--- src/rtl/bus_ep_pkg.sv ---
// -----------------------------------------------------------------------------
// bus_ep_pkg
// Shared definitions for the broadcast-bus endpoint:
//   ID_W        width of the destination ID held in the top bits of a packet
//   MAX_PKT_W   widest packet the helper functions accept (callers zero-extend)
//   dest_id()   extracts the destination ID from a packet of any width >= ID_W
//   is_for_me() address filter: destination equals own ID or broadcast ID
// -----------------------------------------------------------------------------
package bus_ep_pkg;

    localparam int ID_W      = 8;
    localparam int MAX_PKT_W = 256;

    // The packet is passed zero-extended to MAX_PKT_W so one function serves
    // every pckg_sz; the real width selects where the ID field sits.
    function automatic logic [ID_W-1:0] dest_id(
        input logic [MAX_PKT_W-1:0] pkt,
        input int                   pkt_w
    );
        logic [MAX_PKT_W-1:0] shifted;
        shifted = pkt >> (pkt_w - ID_W);
        return shifted[ID_W-1:0];
    endfunction

    function automatic logic is_for_me(
        input logic [MAX_PKT_W-1:0] pkt,
        input int                   pkt_w,
        input logic [ID_W-1:0]      my_id,
        input logic [ID_W-1:0]      bcast_id
    );
        logic [ID_W-1:0] dst;
        dst = dest_id(pkt, pkt_w);
        return (dst == my_id) || (dst == bcast_id);
    endfunction

endpackage

--- src/rtl/ep_sync_fifo.sv ---
// -----------------------------------------------------------------------------
// ep_sync_fifo
// Show-ahead synchronous FIFO with a registered head output.
// Ports:
//   clk, reset      clock, asynchronous active-low reset
//   push, din       write request / data (ignored when full unless popping)
//   pop             read request (ignored when empty)
//   dout            registered head; holds its last value once the FIFO empties
//   full, empty     status from registered pointers
//   count           current occupancy
// -----------------------------------------------------------------------------
module ep_sync_fifo
    import bus_ep_pkg::*;
#(
    parameter int WIDTH = 16,
    parameter int DEPTH = 8
) (
    input  logic                     clk,
    input  logic                     reset,
    input  logic                     push,
    input  logic                     pop,
    input  logic [WIDTH-1:0]         din,
    output logic [WIDTH-1:0]         dout,
    output logic                     full,
    output logic                     empty,
    output logic [$clog2(DEPTH):0]   count
);

    localparam int AW = $clog2(DEPTH);
    localparam int PW = AW + 1;

    logic [WIDTH-1:0] mem [DEPTH];
    logic [PW-1:0]    wr_ptr_reg, rd_ptr_reg;
    logic [PW-1:0]    rd_ptr_next;
    logic [WIDTH-1:0] dout_reg;
    logic             do_push, do_pop;

    // Extra pointer MSB tells a full FIFO from an empty one.
    assign empty = (wr_ptr_reg == rd_ptr_reg);
    assign full  = (wr_ptr_reg[AW] != rd_ptr_reg[AW]) &&
                   (wr_ptr_reg[AW-1:0] == rd_ptr_reg[AW-1:0]);
    assign count = wr_ptr_reg - rd_ptr_reg;

    assign do_pop      = pop && !empty;
    // A pop in the same cycle frees the slot a write into a full FIFO needs.
    assign do_push     = push && (!full || do_pop);
    assign rd_ptr_next = rd_ptr_reg + PW'(1);
    assign dout        = dout_reg;

    // Storage has no reset so it maps onto block RAM.
    always_ff @(posedge clk) begin
        if (do_push)
            mem[wr_ptr_reg[AW-1:0]] <= din;
    end

    always_ff @(posedge clk or negedge reset) begin
        if (!reset) begin
            wr_ptr_reg <= '0;
            rd_ptr_reg <= '0;
            dout_reg   <= '0;
        end else begin
            if (do_push)
                wr_ptr_reg <= wr_ptr_reg + PW'(1);
            if (do_pop)
                rd_ptr_reg <= rd_ptr_next;

            // Keep the head register equal to the entry at the new read pointer.
            if (do_pop) begin
                if (count == PW'(1)) begin
                    // Last entry leaves: a same-cycle write becomes the head,
                    // otherwise the old value is held.
                    if (do_push)
                        dout_reg <= din;
                end else begin
                    dout_reg <= mem[rd_ptr_next[AW-1:0]];
                end
            end else if (empty && do_push) begin
                dout_reg <= din;
            end
        end
    end

endmodule

--- src/rtl/bus_endpoint.sv ---
// -----------------------------------------------------------------------------
// bus_endpoint
// Responder end of the shared broadcast bus, one per driver slot.
// Ports:
//   clk, reset               clock, asynchronous active-low reset
//   pndng, D_pop, pop        TX side toward the bus arbiter
//   push, D_push             packets delivered by the bus
//   tx_valid/tx_ready/tx_data host -> TX FIFO handshake
//   rx_valid/rx_ready/rx_data RX FIFO -> host handshake
//   rx_drop_cnt              accepted packets lost to a full RX FIFO (saturating)
//   err_underflow            sticky: pop while nothing was pending
// pckg_sz must lie between ID_W and MAX_PKT_W.
// -----------------------------------------------------------------------------
module bus_endpoint
    import bus_ep_pkg::*;
#(
    parameter int              pckg_sz   = 16,
    parameter int              depth     = 8,
    parameter logic [ID_W-1:0] id        = 8'h00,
    parameter logic [ID_W-1:0] broadcast = 8'hFF
) (
    input  logic               clk,
    input  logic               reset,
    output logic               pndng,
    output logic [pckg_sz-1:0] D_pop,
    input  logic               pop,
    input  logic               push,
    input  logic [pckg_sz-1:0] D_push,
    input  logic               tx_valid,
    output logic               tx_ready,
    input  logic [pckg_sz-1:0] tx_data,
    output logic               rx_valid,
    input  logic               rx_ready,
    output logic [pckg_sz-1:0] rx_data,
    output logic [7:0]         rx_drop_cnt,
    output logic               err_underflow
);

    localparam int CW = $clog2(depth) + 1;

    logic                 tx_full, tx_empty;
    logic                 rx_full, rx_empty;
    logic [CW-1:0]        tx_count_unused, rx_count_unused;
    logic [MAX_PKT_W-1:0] d_push_ext;
    logic                 rx_accept;
    logic                 rx_drop;
    logic [7:0]           rx_drop_cnt_reg;
    logic                 err_underflow_reg;

    assign d_push_ext = MAX_PKT_W'(D_push);
    assign rx_accept  = push && is_for_me(d_push_ext, pckg_sz, id, broadcast);
    // Full with no same-cycle host read: nowhere to put the packet.
    assign rx_drop    = rx_accept && rx_full && !rx_ready;

    assign tx_ready      = !tx_full;
    assign pndng         = !tx_empty;
    assign rx_valid      = !rx_empty;
    assign rx_drop_cnt   = rx_drop_cnt_reg;
    assign err_underflow = err_underflow_reg;

    ep_sync_fifo #(.WIDTH(pckg_sz), .DEPTH(depth)) u_tx_fifo (
        .clk   (clk),
        .reset (reset),
        .push  (tx_valid && !tx_full),
        .pop   (pop),
        .din   (tx_data),
        .dout  (D_pop),
        .full  (tx_full),
        .empty (tx_empty),
        .count (tx_count_unused)
    );

    ep_sync_fifo #(.WIDTH(pckg_sz), .DEPTH(depth)) u_rx_fifo (
        .clk   (clk),
        .reset (reset),
        .push  (rx_accept),
        .pop   (rx_ready),
        .din   (D_push),
        .dout  (rx_data),
        .full  (rx_full),
        .empty (rx_empty),
        .count (rx_count_unused)
    );

    always_ff @(posedge clk or negedge reset) begin
        if (!reset) begin
            rx_drop_cnt_reg   <= '0;
            err_underflow_reg <= 1'b0;
        end else begin
            if (rx_drop && rx_drop_cnt_reg != 8'hFF)
                rx_drop_cnt_reg <= rx_drop_cnt_reg + 8'd1;
            if (pop && tx_empty)
                err_underflow_reg <= 1'b1;
        end
    end

endmodule

--- config.mk ---
export PLATFORM = asap7
export DESIGN_NAME = bus_endpoint
export DESIGN_NICKNAME = d
export VERILOG_FILES = /design/src/rtl/bus_ep_pkg.sv /design/src/rtl/ep_sync_fifo.sv /design/src/rtl/bus_endpoint.sv
export SDC_FILE = /design/constraint.sdc
export NUM_CORES = 1
export LEC_CHECK = 0
export BUFFER_PORTS_ARGS = -buffer_cell BUFx2_ASAP7_75t_R
export CORE_ASPECT_RATIO = 1.75
export CORE_MARGIN = 1
export CORE_UTILIZATION = 56
export CORNER = BC
export DETAILED_ROUTE_END_ITERATION = 8
export PLACE_DENSITY_LB_ADDON = 0.1
export RECOVER_POWER = 50
export SYNTH_ARGS = -nofsm -noshare
export SYNTH_HDL_FRONTEND = slang
export SYNTH_SLANG_ARGS = --single-unit
--- constraint.sdc ---
# times in ps, capacitances in fF
create_clock -name clk -period 278 [get_ports clk]
set_clock_uncertainty 15 [all_clocks]
set_input_delay 55.6 -clock clk [delete_from_list [all_inputs] [get_ports clk]]
set_output_delay 55.6 -clock clk [all_outputs]
set_load 3 [all_outputs]
After elaboration in Yosys (flattened, before gate mapping)
Memory sizes are Yosys's and may differ from the RTL's.
Index checks and enable logic that the tools add are counted.
{"block": "op_classes", "n_addsub": 7, "n_reduce_logical": 27, "eq_ne": 12, "mux": 12}
{"op": "$mux 16", "n": 8}
{"op": "$add 4x1->4 const B", "n": 4}
{"op": "$logic_and 1x1->1", "n": 14}
{"op": "$add 8x1->8 const B", "n": 1}
{"op": "$eq 4x1->1 const B", "n": 2}
{"op": "$eq 4x4->1", "n": 2}
{"op": "$eq 8x8->1 const B", "n": 1}
{"op": "$logic_not 8->1", "n": 1}
{"op": "$ne 8x8->1 const B", "n": 1}
{"op": "$sub 4x4->4", "n": 2}
{"op": "$eq 3x3->1", "n": 2}
{"op": "$ne 3x2->1 const B", "n": 2}
{"op": "$logic_not 1->1", "n": 5}
{"op": "$mux 1", "n": 4}
{"op": "$reduce_and 2->1", "n": 2}
{"op": "$reduce_bool 2->1", "n": 2}
{"op": "$logic_or 1x1->1", "n": 3}
{"op": "$ne 1x1->1", "n": 2}
{"block": "totals", "register_bits": 57, "mem_bits_rw": 256, "output_inout_bits": 44, "elab_cells": 68, "mem_count": 2}
{"name": "u_rx_fifo.mem", "depth": 8, "word_bits": 16, "read_ports": 1, "rd_ports_with_merged_regs": 0, "write_ports": 1, "line": "ep_sync_fifo.sv:32", "source": "logic [WIDTH-1:0] mem [DEPTH];"}
{"name": "u_tx_fifo.mem", "depth": 8, "word_bits": 16, "read_ports": 1, "rd_ports_with_merged_regs": 0, "write_ports": 1, "line": "ep_sync_fifo.sv:32"}

Depth between registers and ports, before layout
Gate-level depths: netlist of the first run.
{"block": "depth", "ltp_word": 8, "ltp_mapped": 11}

Hierarchy
Synthesis of the first run repeated with hierarchy kept, for this count alone.
{"block": "unflattened", "hier_cells": 1592, "area_unflattened_um2": 221.776}
{"mod": "ep_sync_fifo (u_tx_fifo)", "area_per_inst_um2": 107.790, "n_inst": 1, "seq_area_each_um2": 46.423, "cells_per_inst": 760}
{"mod": "ep_sync_fifo (u_rx_fifo)", "area_per_inst_um2": 106.040, "n_inst": 1, "seq_area_each_um2": 46.423, "cells_per_inst": 777}
{"mod": "bus_endpoint", "area_per_inst_um2": 7.946, "n_inst": 1, "seq_area_each_um2": 3.412, "cells_per_inst": 55}

Worst setup path before layout of the first run
Ideal clock, no wire load.
{"block": "synth_path", "path_kind": "flip-flop to flip-flop", "from": "reg u_rx_fifo.rd_ptr_reg[0]", "to": "reg u_rx_fifo.dout_reg[10], in the netlist u_rx_fifo.dout[10]", "required_ps": 248.3, "t_arrival_ps": 269.2, "setup_ps": 14.7, "setup_slack_ps": -20.9, "path_stages_with_launch": 12, "path_cell_list": "DFFASRHQNx1 -> INVx1 -> BUFx2 -> BUFx2 -> NAND2x1 -> FAx1 -> NAND2x1 -> NOR3x1 -> NAND2x1 -> BUFx2 -> AO32x1 -> OA21x2"}
{"block": "synth_between", "elab_chain_len": 8}
{"element": "start: declaration", "line": "ep_sync_fifo.sv:33", "source": "logic [PW-1:0] wr_ptr_reg, rd_ptr_reg;"}
{"element": "start signal: assignment", "line": "ep_sync_fifo.sv:65", "source": "rd_ptr_reg <= rd_ptr_next;"}
{"element": "parallel branches: the longest is 8 deep, another holds $mem_v2 8x16"}
{"element": "end signal: assignment", "line": "ep_sync_fifo.sv:73", "source": "dout_reg <= din;"}
{"element": "end signal: assignment", "line": "ep_sync_fifo.sv:75", "source": "dout_reg <= mem[rd_ptr_next[AW-1:0]];"}
{"element": "end signal: assignment", "line": "ep_sync_fifo.sv:78", "source": "dout_reg <= din;"}
{"element": "end: declaration", "line": "ep_sync_fifo.sv:35", "source": "logic [WIDTH-1:0] dout_reg;"}
Several ways; the timed one is not identified.
A chain may end at the register's enable or synchronous reset.

Final worst setup path of the first run
{"block": "layout_path", "from": "reg u_tx_fifo.wr_ptr_reg[2]", "to": "out tx_ready"}
{"block": "layout_between", "elab_chain_len": 3}
{"element": "start: declaration", "line": "ep_sync_fifo.sv:33"}
{"element": "start signal: assignment", "line": "ep_sync_fifo.sv:63", "source": "wr_ptr_reg <= wr_ptr_reg + PW'(1);"}
{"element": "$eq 3x3->1", "line": "ep_sync_fifo.sv:41", "source": "(wr_ptr_reg[AW-1:0] == rd_ptr_reg[AW-1:0]);"}
{"element": "$logic_and 1x1->1", "line": "ep_sync_fifo.sv:40", "source": "assign full = (wr_ptr_reg[AW] != rd_ptr_reg[AW]) &&"}
{"element": "$logic_not 1->1", "line": "bus_endpoint.sv:55", "source": "assign tx_ready = !tx_full;"}
{"element": "end: declaration", "line": "bus_endpoint.sv:30", "source": "output logic tx_ready,"}
Every way passes these cells.

==> metrics.cfg, run 1 <==
[outcome]
status = finished, violations left
violations = hold timing, setup timing

[finish]
layout_commonest_cell = DFFHQNx1
antenna_cells = 0
area_growth_pct = 10.9
final_cell_area_um2 = 237
final.fill_count = 1997
mostFrequentLayoutCells = DFFHQNx1 (256), NAND2x1 (184), OA21x2 (146), AO21x1 (126), BUFx2 (110)
num-nets-final = 1706
postLayoutCoreUtil = 0.628
drive_above_1_share = 0.370

[timing]
period_share = 1.00
layout_setup_ws_ps = -1.02
hold_viol = 3
slew_headroom = 0.636
hold_slack_ps = -1.88
period_needed_ps = 279
slew_violations = 0
rsz0062_at_grt = yes
tightest_slew_ps = 116
max_freq_mhz = 3580
setup_viol = 5

[drt]
drtIter0Drc = 267
drtPass1Iterations = 4
post-route-drc-count = 0
m3_length_um = 2880
wl_um = 4870
routed_via_density = 7.60
routedLengthm2_um = 1580
wl_m4_um = 308
wl_per_cell_um = 2.61
postRouteAntennaNets = 0
via_count = 14200

[setup_path]
cp_common_cell = BUFx3
crit_cells = 4
cp-start-kind = flip-flop
r2r_cells = 8
path_cells = BUFx3, XOR2x2, OR4x1, BUFx3
cp-end-kind = primary output
crit_type = flip-flop to primary output
path_delay_family = flip-flops
crit_fanout = 3
cp.required_ps = 207
path_buf_inv = 2
worstPathArrival_ps = 208
cpPeakStageDelay_ps = 50
slowest_stage = DFFASRHQNx1

[floorplanning]
die_w_um = 16.8
initial_core_util = 0.566
pin_count = 82
core_um2 = 378
fp.dieArea_um2 = 467
die_y_um = 27.9
num_rows = 95

[cts]
cts_buffers = 16
tritoncts = done
clock_latency_ps = 68
clkTransAtPathRegs_ps = 23
cts.sinks = 313
clk_path_buf_depth = 3
htree_levels = 1
root_buffer = BUFx8

[run]
maxCapViolations = 0

[power_and_ir_drop]
power.static_leakage_nw = 150
power.net_switching_mw = 2.94
powerDensity_nw_per_um2 = 35000
peakVddDrop_mv = 15.8
pwr-share-comb = 0.506
seqPwrFrac = 0.347
p_clk_frac = 0.147
swShare = 0.355
p_int_mw = 5.35

[synth]
synth-seq-area-share = 0.450
ys_seq_elements = 313
ys_warn_count = 1
synth_cell_types = 47
synth.largest_area_cell = DFFHQNx1
avgSynthCellArea_um2 = 0.142
postSynth.asyncResetShare = 0.182
synth.area.top_cells = DFFHQNx1 (35%), DFFASRHQNx1 (10%), NAND2x1 (7.6%)
synth_top_area_frac = 0.349
netlist_area_um2 = 214
ys.flop_type = DFFHQNx1
syn_inst = 1502

[global_route]
grt_pass1_vias = 12900
grt_use_m2 = 0.236
top_usage_layer = M3
m3_usage = 0.316
overflow = 0
grt_start_max_net_pins = 33
m4_usage = 0.0162
grtUsageTotal = 0.124
grt_first_pass_wirelength_um = 7260

[place]
port_buffers = 81
dpl_cell_area_um2 = 226
dp_hpwl_um = 3570
finalWeightedCongestion = 0.608
place_ws_ps = 5.37

[worst_hold_path]
hp-class = input pin to asynchronous set/reset pin

-- path summary, 6_finish.rpt --
kind | end | slack, ps | start
setup / recovery | tx_ready | -1 | u_tx_fifo.wr_ptr_reg[2]
hold / removal | u_tx_fifo.dout[5] | -2 | reset
setup reg to reg | u_tx_fifo.dout[4] | -0.9 | u_tx_fifo.rd_ptr_reg[1]
hold reg to reg | u_rx_fifo.mem[4][3] | 19 | u_rx_fifo.mem[4][3]
max in group asynchronous | u_rx_fifo.dout[6] | 170 | reset
min in group clk | u_rx_fifo.mem[4][13] | 2 | D_push[13]
-- through the flow --
stage | power (mW) | setup TNS (ps) | cells
global placement | 6.93 | 0 | 1788
detailed placement | 6.95 | 0 | 1788
global route | 8.51 | -29.9 | 1866
finish | 8.30 | -3.79 | 1866
CTS | 8.20 | 0 | 1854
floorplan | 6.29 | 0 | 1558
-- power by group through the flow --
stage,Combinational (mW),Clock [mW],Sequential [mW]
2_1_floorplan,3.39,0,2.90
3_3_place_gp,3.99,0,2.94
3_5_place_dp,4.00,0,2.95
4_1_cts,4.09,1.23,2.88
5_1_grt,4.34,1.27,2.90
6_report,4.20,1.22,2.88
-- cell families after synthesis --
| kind of cell | synth area share |
|---|---|
| compound gates | 0.283 |
| xor+xnor | 0.0262 |
| fa+ha+maj | 0.00191 |
| buf+inv | 0.0724 |
| flops | 0.450 |
| other cells | 0.000204 |
| simple gates | 0.167 |
-- what timing repair did --
item                       in CTS  in global routing
gates cloned                    0                  1
hold buffers                   25                  3
hold endpoints to repair      156                  8
pin swaps                       2                  9
setup endpoints to repair       3                 55
setup buffers                  13                  9
gates resized for setup         7                  9
-- per-layer routing --
metal	vias to the layer above	share of wire
M5	0	0.022
M4	79	0.063
M3	652	0.59
M2	8030	0.32
M7	-	0
M1	5413	-
M6	0	0
-- final cells by class --
type                    count  area (µm²)  share of cell area
repair buffers            225        19.8              0.0834
flip-flops and latches    313        96.3               0.406
tie cells                  57        2.49              0.0105
clock inverters             4       0.656             0.00276
inverters                  87        3.86              0.0163
multi-input cells         966         103               0.433
clock buffers              24        6.04              0.0254
well taps                 190        5.54              0.0233
-- synthesized netlist by cell type (2+ instances only) --
| cell type | count |
|---|---|
| AND2x2 | 19 |
| AND3x1 | 15 |
| AND3x2 | 2 |
| AND4x1 | 12 |
| AND5x1 | 2 |
| AO21x1 | 126 |
| AO21x2 | 4 |
| AO221x1 | 3 |
| AO31x2 | 2 |
| AO32x1 | 10 |
| AOI21x1 | 33 |
| AOI221x1 | 2 |
| BUFx2 | 84 |
| BUFx3 | 35 |
| BUFx4f | 4 |
| BUFx6f | 12 |
| DFFASRHQNx1 | 57 |
| DFFHQNx1 | 256 |
| FAx1 | 2 |
| INVx1 | 85 |
| INVx2 | 2 |
| NAND2x1 | 187 |
| NAND2x2 | 6 |
| NOR2x1 | 80 |
| NOR3x1 | 3 |
| OA211x2 | 64 |
| OA21x2 | 146 |
| OA221x2 | 4 |
| OA222x2 | 16 |
| OA22x2 | 31 |
| OAI21x1 | 70 |
| OAI22x1 | 24 |
| OR2x2 | 23 |
| OR3x1 | 22 |
| OR4x1 | 13 |
| OR5x1 | 2 |
| XNOR2x2 | 26 |
| XOR2x2 | 9 |
Note: power is estimated with default switching activity, not from simulation.
==> run 2: changes to the inputs <==
--- a/config.mk
+++ b/config.mk
@@ -6,9 +6,9 @@
 export NUM_CORES = 1
 export LEC_CHECK = 0
 export BUFFER_PORTS_ARGS = -buffer_cell BUFx2_ASAP7_75t_R
-export CORE_ASPECT_RATIO = 1.75
+export CORE_ASPECT_RATIO = 2
 export CORE_MARGIN = 1
-export CORE_UTILIZATION = 56
+export CORE_UTILIZATION = 61
 export CORNER = BC
 export DETAILED_ROUTE_END_ITERATION = 8
 export PLACE_DENSITY_LB_ADDON = 0.1
==> constraint.sdc (replaced) <==
# times in ps, capacitances in fF
create_clock -name clk -period 330 [get_ports clk]
set_clock_uncertainty 15 [all_clocks]
set_input_delay 66 -clock clk [delete_from_list [all_inputs] [get_ports clk]]
set_output_delay 66 -clock clk [all_outputs]
set_load 3 [all_outputs]
==> metrics.cfg, run 2 (same netlist as run 1, synthesis figures left out) <==
[global_route]
grtUsageTotal = 0.135
grt_first_pass_wirelength_um = 7240
overflow = 0
grt_pass1_vias = 12900
grt_start_max_net_pins = 42

[setup_path]
crit_type = flip-flop to flip-flop
r2r-end = u_rx_fifo.mem[2][11]
timing.rr.start = u_rx_fifo.rd_ptr_reg[0]
cp.required_ps = 373
r2r_cells = 6
regToRegSetupSlack_ps = 13
crit_fanout = 13
cp-end-kind = flip-flop
worstPathArrival_ps = 360
cp-start-kind = flip-flop

[drt]
postRouteAntennaNets = 0
drtPass1Iterations = 4
wl_um = 4850
via_count = 13900
drtIter0Drc = 257
wl_per_cell_um = 2.72
routed_via_density = 7.79
post-route-drc-count = 0

[cts]
tritoncts = done
htree_levels = 1
clkTransAtPathRegs_ps = 17
hold_buffers = 0
clk_path_buf_depth = 3
cts-resized-gates = 0
cts_buffers = 15
cts.sinks = 313
clock_latency_ps = 65
cts_setup_buffers = 0
root_buffer = BUFx8

[timing]
slew_violations = 0
period_needed_ps = 317
hold_viol = 0
tightest_slew_ps = 140
slew_headroom = 0.562
rsz0062_at_grt = no
setup_total_negative_slack_ps = 0
period_share = 0.961
setup_viol = 0
max_freq_mhz = 3150

[floorplanning]
die_w_um = 15.2
die_y_um = 28.5
pin_count = 82
fp.dieArea_um2 = 434
num_rows = 97
initial_core_util = 0.620
core_um2 = 345

[place]
dpl_cell_area_um2 = 222
port_buffers = 81
finalWeightedCongestion = 0.615
dp_hpwl_um = 3650

[finish]
mostFrequentLayoutCells = DFFHQNx1 (256), NAND2x1 (187), OA21x2 (146), AO21x1 (126), BUFx2 (94)
drive_above_1_share = 0.329
antenna_cells = 0
final.fill_count = 1821
layout_commonest_cell = DFFHQNx1
final_cell_area_um2 = 228
num-nets-final = 1621
area_growth_pct = 6.32

[worst_hold_path]
worstHoldEndpoint = err_underflow
hp-class = input pin to flip-flop
hold_depth = 2
min-delay-start = pop

[run]
maxCapViolations = 0

[power_and_ir_drop]
powerDensity_nw_per_um2 = 29300
power.static_leakage_nw = 139
power_mw = 6.68
peakVddDrop_mv = 8.94

[outcome]
status = finished clean

## run 2: cell count changes in the layout (fill, tap and decap cells not counted), moves of 2 or more
cell     change
BUFx2       -16
AND3x1       +2
NOR2x1       +2
INVx3        -2
BUFx3       -46
NAND2x2      -3
NAND2x1      +3
NOR2x2       -2
BUFx16f      -2
BUFx6f      -20
AND3x2       -2
## run 2: layout make-up
type	count	area, µm²	share of cell area
clock buffers	22	5.55	0.0244
inverters	87	3.83	0.0169
flip-flops and latches	313	96.3	0.423
clock inverters	3	0.233	0.00103
well taps	194	5.66	0.0249
multi-input cells	965	102	0.448
repair buffers	142	11.5	0.0507
tie cells	57	2.49	0.0110
## run 2: worst max path at each step
| stage | startpoint | endpoint | cells past startpoint | slack, ps |
|---|---|---|---|---|
| 2_1_floorplan | u_rx_fifo.rd_ptr_reg[0] | u_rx_fifo.dout[10] | 11 | 31 |
| 3_3_place_gp | u_tx_fifo.rd_ptr_reg[0] | u_tx_fifo.dout[9] | 7 | 33 |
| 3_5_place_dp | u_tx_fifo.rd_ptr_reg[1] | u_tx_fifo.dout[9] | 7 | 29 |
| 4_1_cts | u_tx_fifo.rd_ptr_reg[2] | pndng | 5 | 14 |
| 5_1_grt | u_rx_fifo.rd_ptr_reg[0] | u_rx_fifo.mem[2][9] | 6 | 6 |
| 6_report | u_rx_fifo.rd_ptr_reg[0] | u_rx_fifo.mem[2][11] | 6 | 13 |
## run 2: per-stage QoR
| stage | instances | utilization | hold slack, ps | worst slack (ps) |
|---|---|---|---|---|
| floorplan | 1558 | - | 18.2 | 31.1 |
| global placement | 1757 | 0.644 | 19.0 | 32.7 |
| detailed placement | 1757 | 0.644 | 19.4 | 28.9 |
| CTS | 1782 | 0.661 | 0.209 | 14.5 |
| global route | 1783 | 0.659 | 0.803 | 5.93 |
| finish | 1783 | 0.659 | 4.22 | 13.0 |
## run 2: critical path, cell delays in order, from the launching register on
cell,delay [ps]
DFFASRHQNx1,60
XOR2x2,29
OR5x1,38
OA211x2,45
AND3x1,51
NAND2x2,45
OAI21x1,15
## run 2: where the power goes
part	total (mW)	switching (mW)	internal, mW
Sequential	2.44	0.318	2.13
Clock	0.954	0.482	0.472
Combinational	3.28	1.61	1.67
## run 2: per-layer routing
| layer | share of wire | vias to the layer above | track usage | wire, µm |
|---|---|---|---|---|
| M7 | 0 | - | 0 | 0 |
| M6 | 0 | 0 | 0 | 0 |
| M5 | 0.052 | 0 | 0.0483 | 252 |
| M4 | 0.066 | 128 | 0.0168 | 322 |
| M3 | 0.60 | 704 | 0.344 | 2910 |
| M2 | 0.28 | 7821 | 0.234 | 1370 |
| M1 | - | 5239 | - | - |
==> run 3: changes to the inputs <==
--- a/config.mk
+++ b/config.mk
@@ -5,6 +5,7 @@
 export SDC_FILE = /design/constraint.sdc
 export NUM_CORES = 1
 export LEC_CHECK = 0
+export ABC_AREA = 1
 export BUFFER_PORTS_ARGS = -buffer_cell BUFx2_ASAP7_75t_R
 export CORE_ASPECT_RATIO = 2
 export CORE_MARGIN = 1
==> metrics.cfg, run 3 <==
[power_and_ir_drop]
power.static_leakage_nw = 164
peakVddDrop_mv = 12.4
pwr-share-comb = 0.572
seqPwrFrac = 0.311
power.net_switching_mw = 3.79
p_clk_frac = 0.117
p_int_mw = 4.89
swShare = 0.437
powerDensity_nw_per_um2 = 32000

[global_route]
grtUsageTotal = 0.131
grt_use_m2 = 0.240
overflow = 0
grt_start_max_net_pins = 42
grt_pass1_vias = 15400
grt_first_pass_wirelength_um = 8400
m3_usage = 0.323
top_usage_layer = M3
m4_usage = 0.0155

[cts]
cts_setup_buffers = 0
htree_levels = 1
clk_path_buf_depth = 3
clock_latency_ps = 68
root_buffer = BUFx8
cts.sinks = 313
cts_buffers = 16
cts-resized-gates = 0
tritoncts = done
clkTransAtPathRegs_ps = 16

[finish]
mostFrequentLayoutCells = NAND2x1 (331), DFFHQNx1 (256), NOR2x1 (168), INVx1 (145), AO21x1 (143)
layout_commonest_cell = NAND2x1
antenna_cells = 0
final.fill_count = 2195
num-nets-final = 2039
final_cells = 2221
postLayoutCoreUtil = 0.656
drive_above_1_share = 0.241
area_growth_pct = 5.96

[setup_path]
path_cells = XNOR2x1, INVx2, NOR2x1, NAND2x1, INVx3, NOR2x1, BUFx3, NAND2x2, OAI21x1
cp-end-kind = flip-flop
crit_type = flip-flop to flip-flop
cpPeakStageDelay_ps = 71
crit_fanout = 26
cp.required_ps = 365
cp-start-kind = flip-flop
cp_common_cell = NOR2x1
worstPathArrival_ps = 350
slowest_stage = DFFASRHQNx1

[drt]
wl_m4_um = 351
wl_per_cell_um = 2.48
via_count = 16300
routed_via_density = 7.35
drtPass1Iterations = 4
post-route-drc-count = 0
routedLengthm2_um = 1630
drtIter0Drc = 274
wl_um = 5500
postRouteAntennaNets = 0
m3_length_um = 3250

[synth]
syn_inst = 1917
netlist_area_um2 = 256
synth.most_common_cell = NAND2x1
postSynth.asyncResetShare = 0.182
synth_commonest_cells = NAND2x1 (324), DFFHQNx1 (256), NOR2x1 (166)
synth.area.top_cells = DFFHQNx1 (29%), NAND2x1 (11%), DFFASRHQNx1 (8.5%)
synth_cell_types = 39
ys_seq_elements = 313
synth-seq-area-share = 0.377
avgSynthCellArea_um2 = 0.133
synth.largest_area_cell = DFFHQNx1
ys.flop_type = DFFHQNx1
ys_warn_count = 1
synth_top_area_frac = 0.292

[timing]
hold_viol = 0
hold_slack_ps = 3.67
tightest_slew_ps = 182
slew_headroom = 0.430
period_needed_ps = 315
setup_viol = 0
setup_total_negative_slack_ps = 0
period_share = 0.955
rsz0062_at_grt = no
slew_violations = 0
max_freq_mhz = 3170

[place]
finalWeightedCongestion = 0.601
port_buffers = 81
dp_hpwl_um = 4150
dpl.cell_count = 2189

[run]
maxCapViolations = 0

[floorplanning]
pin_count = 82
initial_core_util = 0.620
fp.dieArea_um2 = 510
die_w_um = 16.5
core_um2 = 413
num_rows = 106
die_y_um = 31.0

[worst_hold_path]
hp-class = input pin to flip-flop

[outcome]
status = finished clean

-- run 3: cell count changes in the layout (fill, tap and decap cells not counted), moves of 23 or more --
cell | before | now
NAND2x1 | 187 | 331
OA211x2 | 64 | 0
OA22x2 | 31 | 8
NOR2x2 | 0 | 33
NAND2x2 | 6 | 55
INVx1 | 85 | 145
NAND3x1 | 2 | 47
OR2x2 | 23 | 0
AOI22x1 | 0 | 60
OR4x1 | 13 | 51
NOR2x1 | 81 | 168
-- run 3: final cells by class --
| type | count | area (µm²) | share of cell area |
|---|---|---|---|
| inverter | 160 | 7.32 | 0.0270 |
| clock inverter | 6 | 0.773 | 0.00285 |
| sequential | 313 | 96.3 | 0.355 |
| tap | 212 | 6.18 | 0.0228 |
| tie | 57 | 2.49 | 0.00920 |
| timing repair buffer | 157 | 13.2 | 0.0488 |
| clock buffer | 22 | 5.80 | 0.0214 |
| multi-input combinational | 1294 | 139 | 0.513 |
-- run 3: power groups by stage --
stage	sequential, mW	combinational (mW)	clock (mW)
3_5_place_dp	2.75	4.97	0
6_report	2.70	4.96	1.02
5_1_grt	2.72	5.15	1.06
2_1_floorplan	2.71	4.39	0
4_1_cts	2.70	4.99	1.02
3_3_place_gp	2.74	4.94	0
-- run 3: final timing paths --
path | from | end | slack [ps] | depth (start not counted)
min | D_push[7] | u_rx_fifo.mem[3][7] | 4 | 3
min in group asynchronous | reset | u_tx_fifo.dout[11] | 11 | 3
max | u_rx_fifo.rd_ptr_reg[0] | u_rx_fifo.mem[6][11] | 15 | 9
max in group asynchronous | reset | u_rx_fifo.rd_ptr_reg[1] | 215 | 4
min reg2reg | u_rx_fifo.mem[4][12] | u_rx_fifo.mem[4][12] | 28 | 2
max reg2reg | u_rx_fifo.rd_ptr_reg[0] | u_rx_fifo.mem[6][11] | 15 | 9
-- run 3: logic make-up (layout without fill, tap and decap cells) --
| family | count (synthesis) | in the layout | synth area share |
|---|---|---|---|
| AO/OA/AOI/OAI | 520 | 520 | 0.227 |
| XOR/XNOR | 32 | 32 | 0.0204 |
| buffers and inverters | 309 | 345 | 0.0782 |
| flip-flops | 313 | 313 | 0.377 |
| other | 1 | 57 | 0.000171 |
| AND/OR/NAND/NOR | 740 | 740 | 0.297 |
| adder cells (fa/ha/maj) | 2 | 2 | 0.00160 |
-- run 3: per-layer routing --
metal | vias up | part of all wire
M5 | 0 | 0.048
M3 | 728 | 0.59
M1 | 6354 | -
M2 | 9144 | 0.30
M7 | - | 0
M6 | 0 | 0
M4 | 105 | 0.064
-- run 3: metrics by stage --
| step | cell area [µm²] | setup WS (ps) | power, mW |
|---|---|---|---|
| 4_1_cts | 272 | 24.8 | 8.71 |
| 5_1_grt | 271 | 8.94 | 8.93 |
| 6_report | 271 | 15.0 | 8.68 |
| 2_1_floorplan | 258 | 50.7 | 7.09 |
| 3_5_place_dp | 265 | 21.5 | 7.73 |
| 3_3_place_gp | 265 | 24.2 | 7.68 |
-- run 3: repair_timing --
item | CTS | global route
endpoints found under the setup margin | 0 | 0
hold buffers | 4 | 0
hold endpoints to repair | 15 | 0
-- run 3: critical path, delay by kind of cell, from the launching register on --
family | cells | cell delay (ps)
and+or+nand+nor | 4 | 95
DFF | 1 | 71
buffers and inverters | 3 | 55
xor gates and xnor gates | 1 | 30
AOI/OAI and AO/OA | 1 | 17
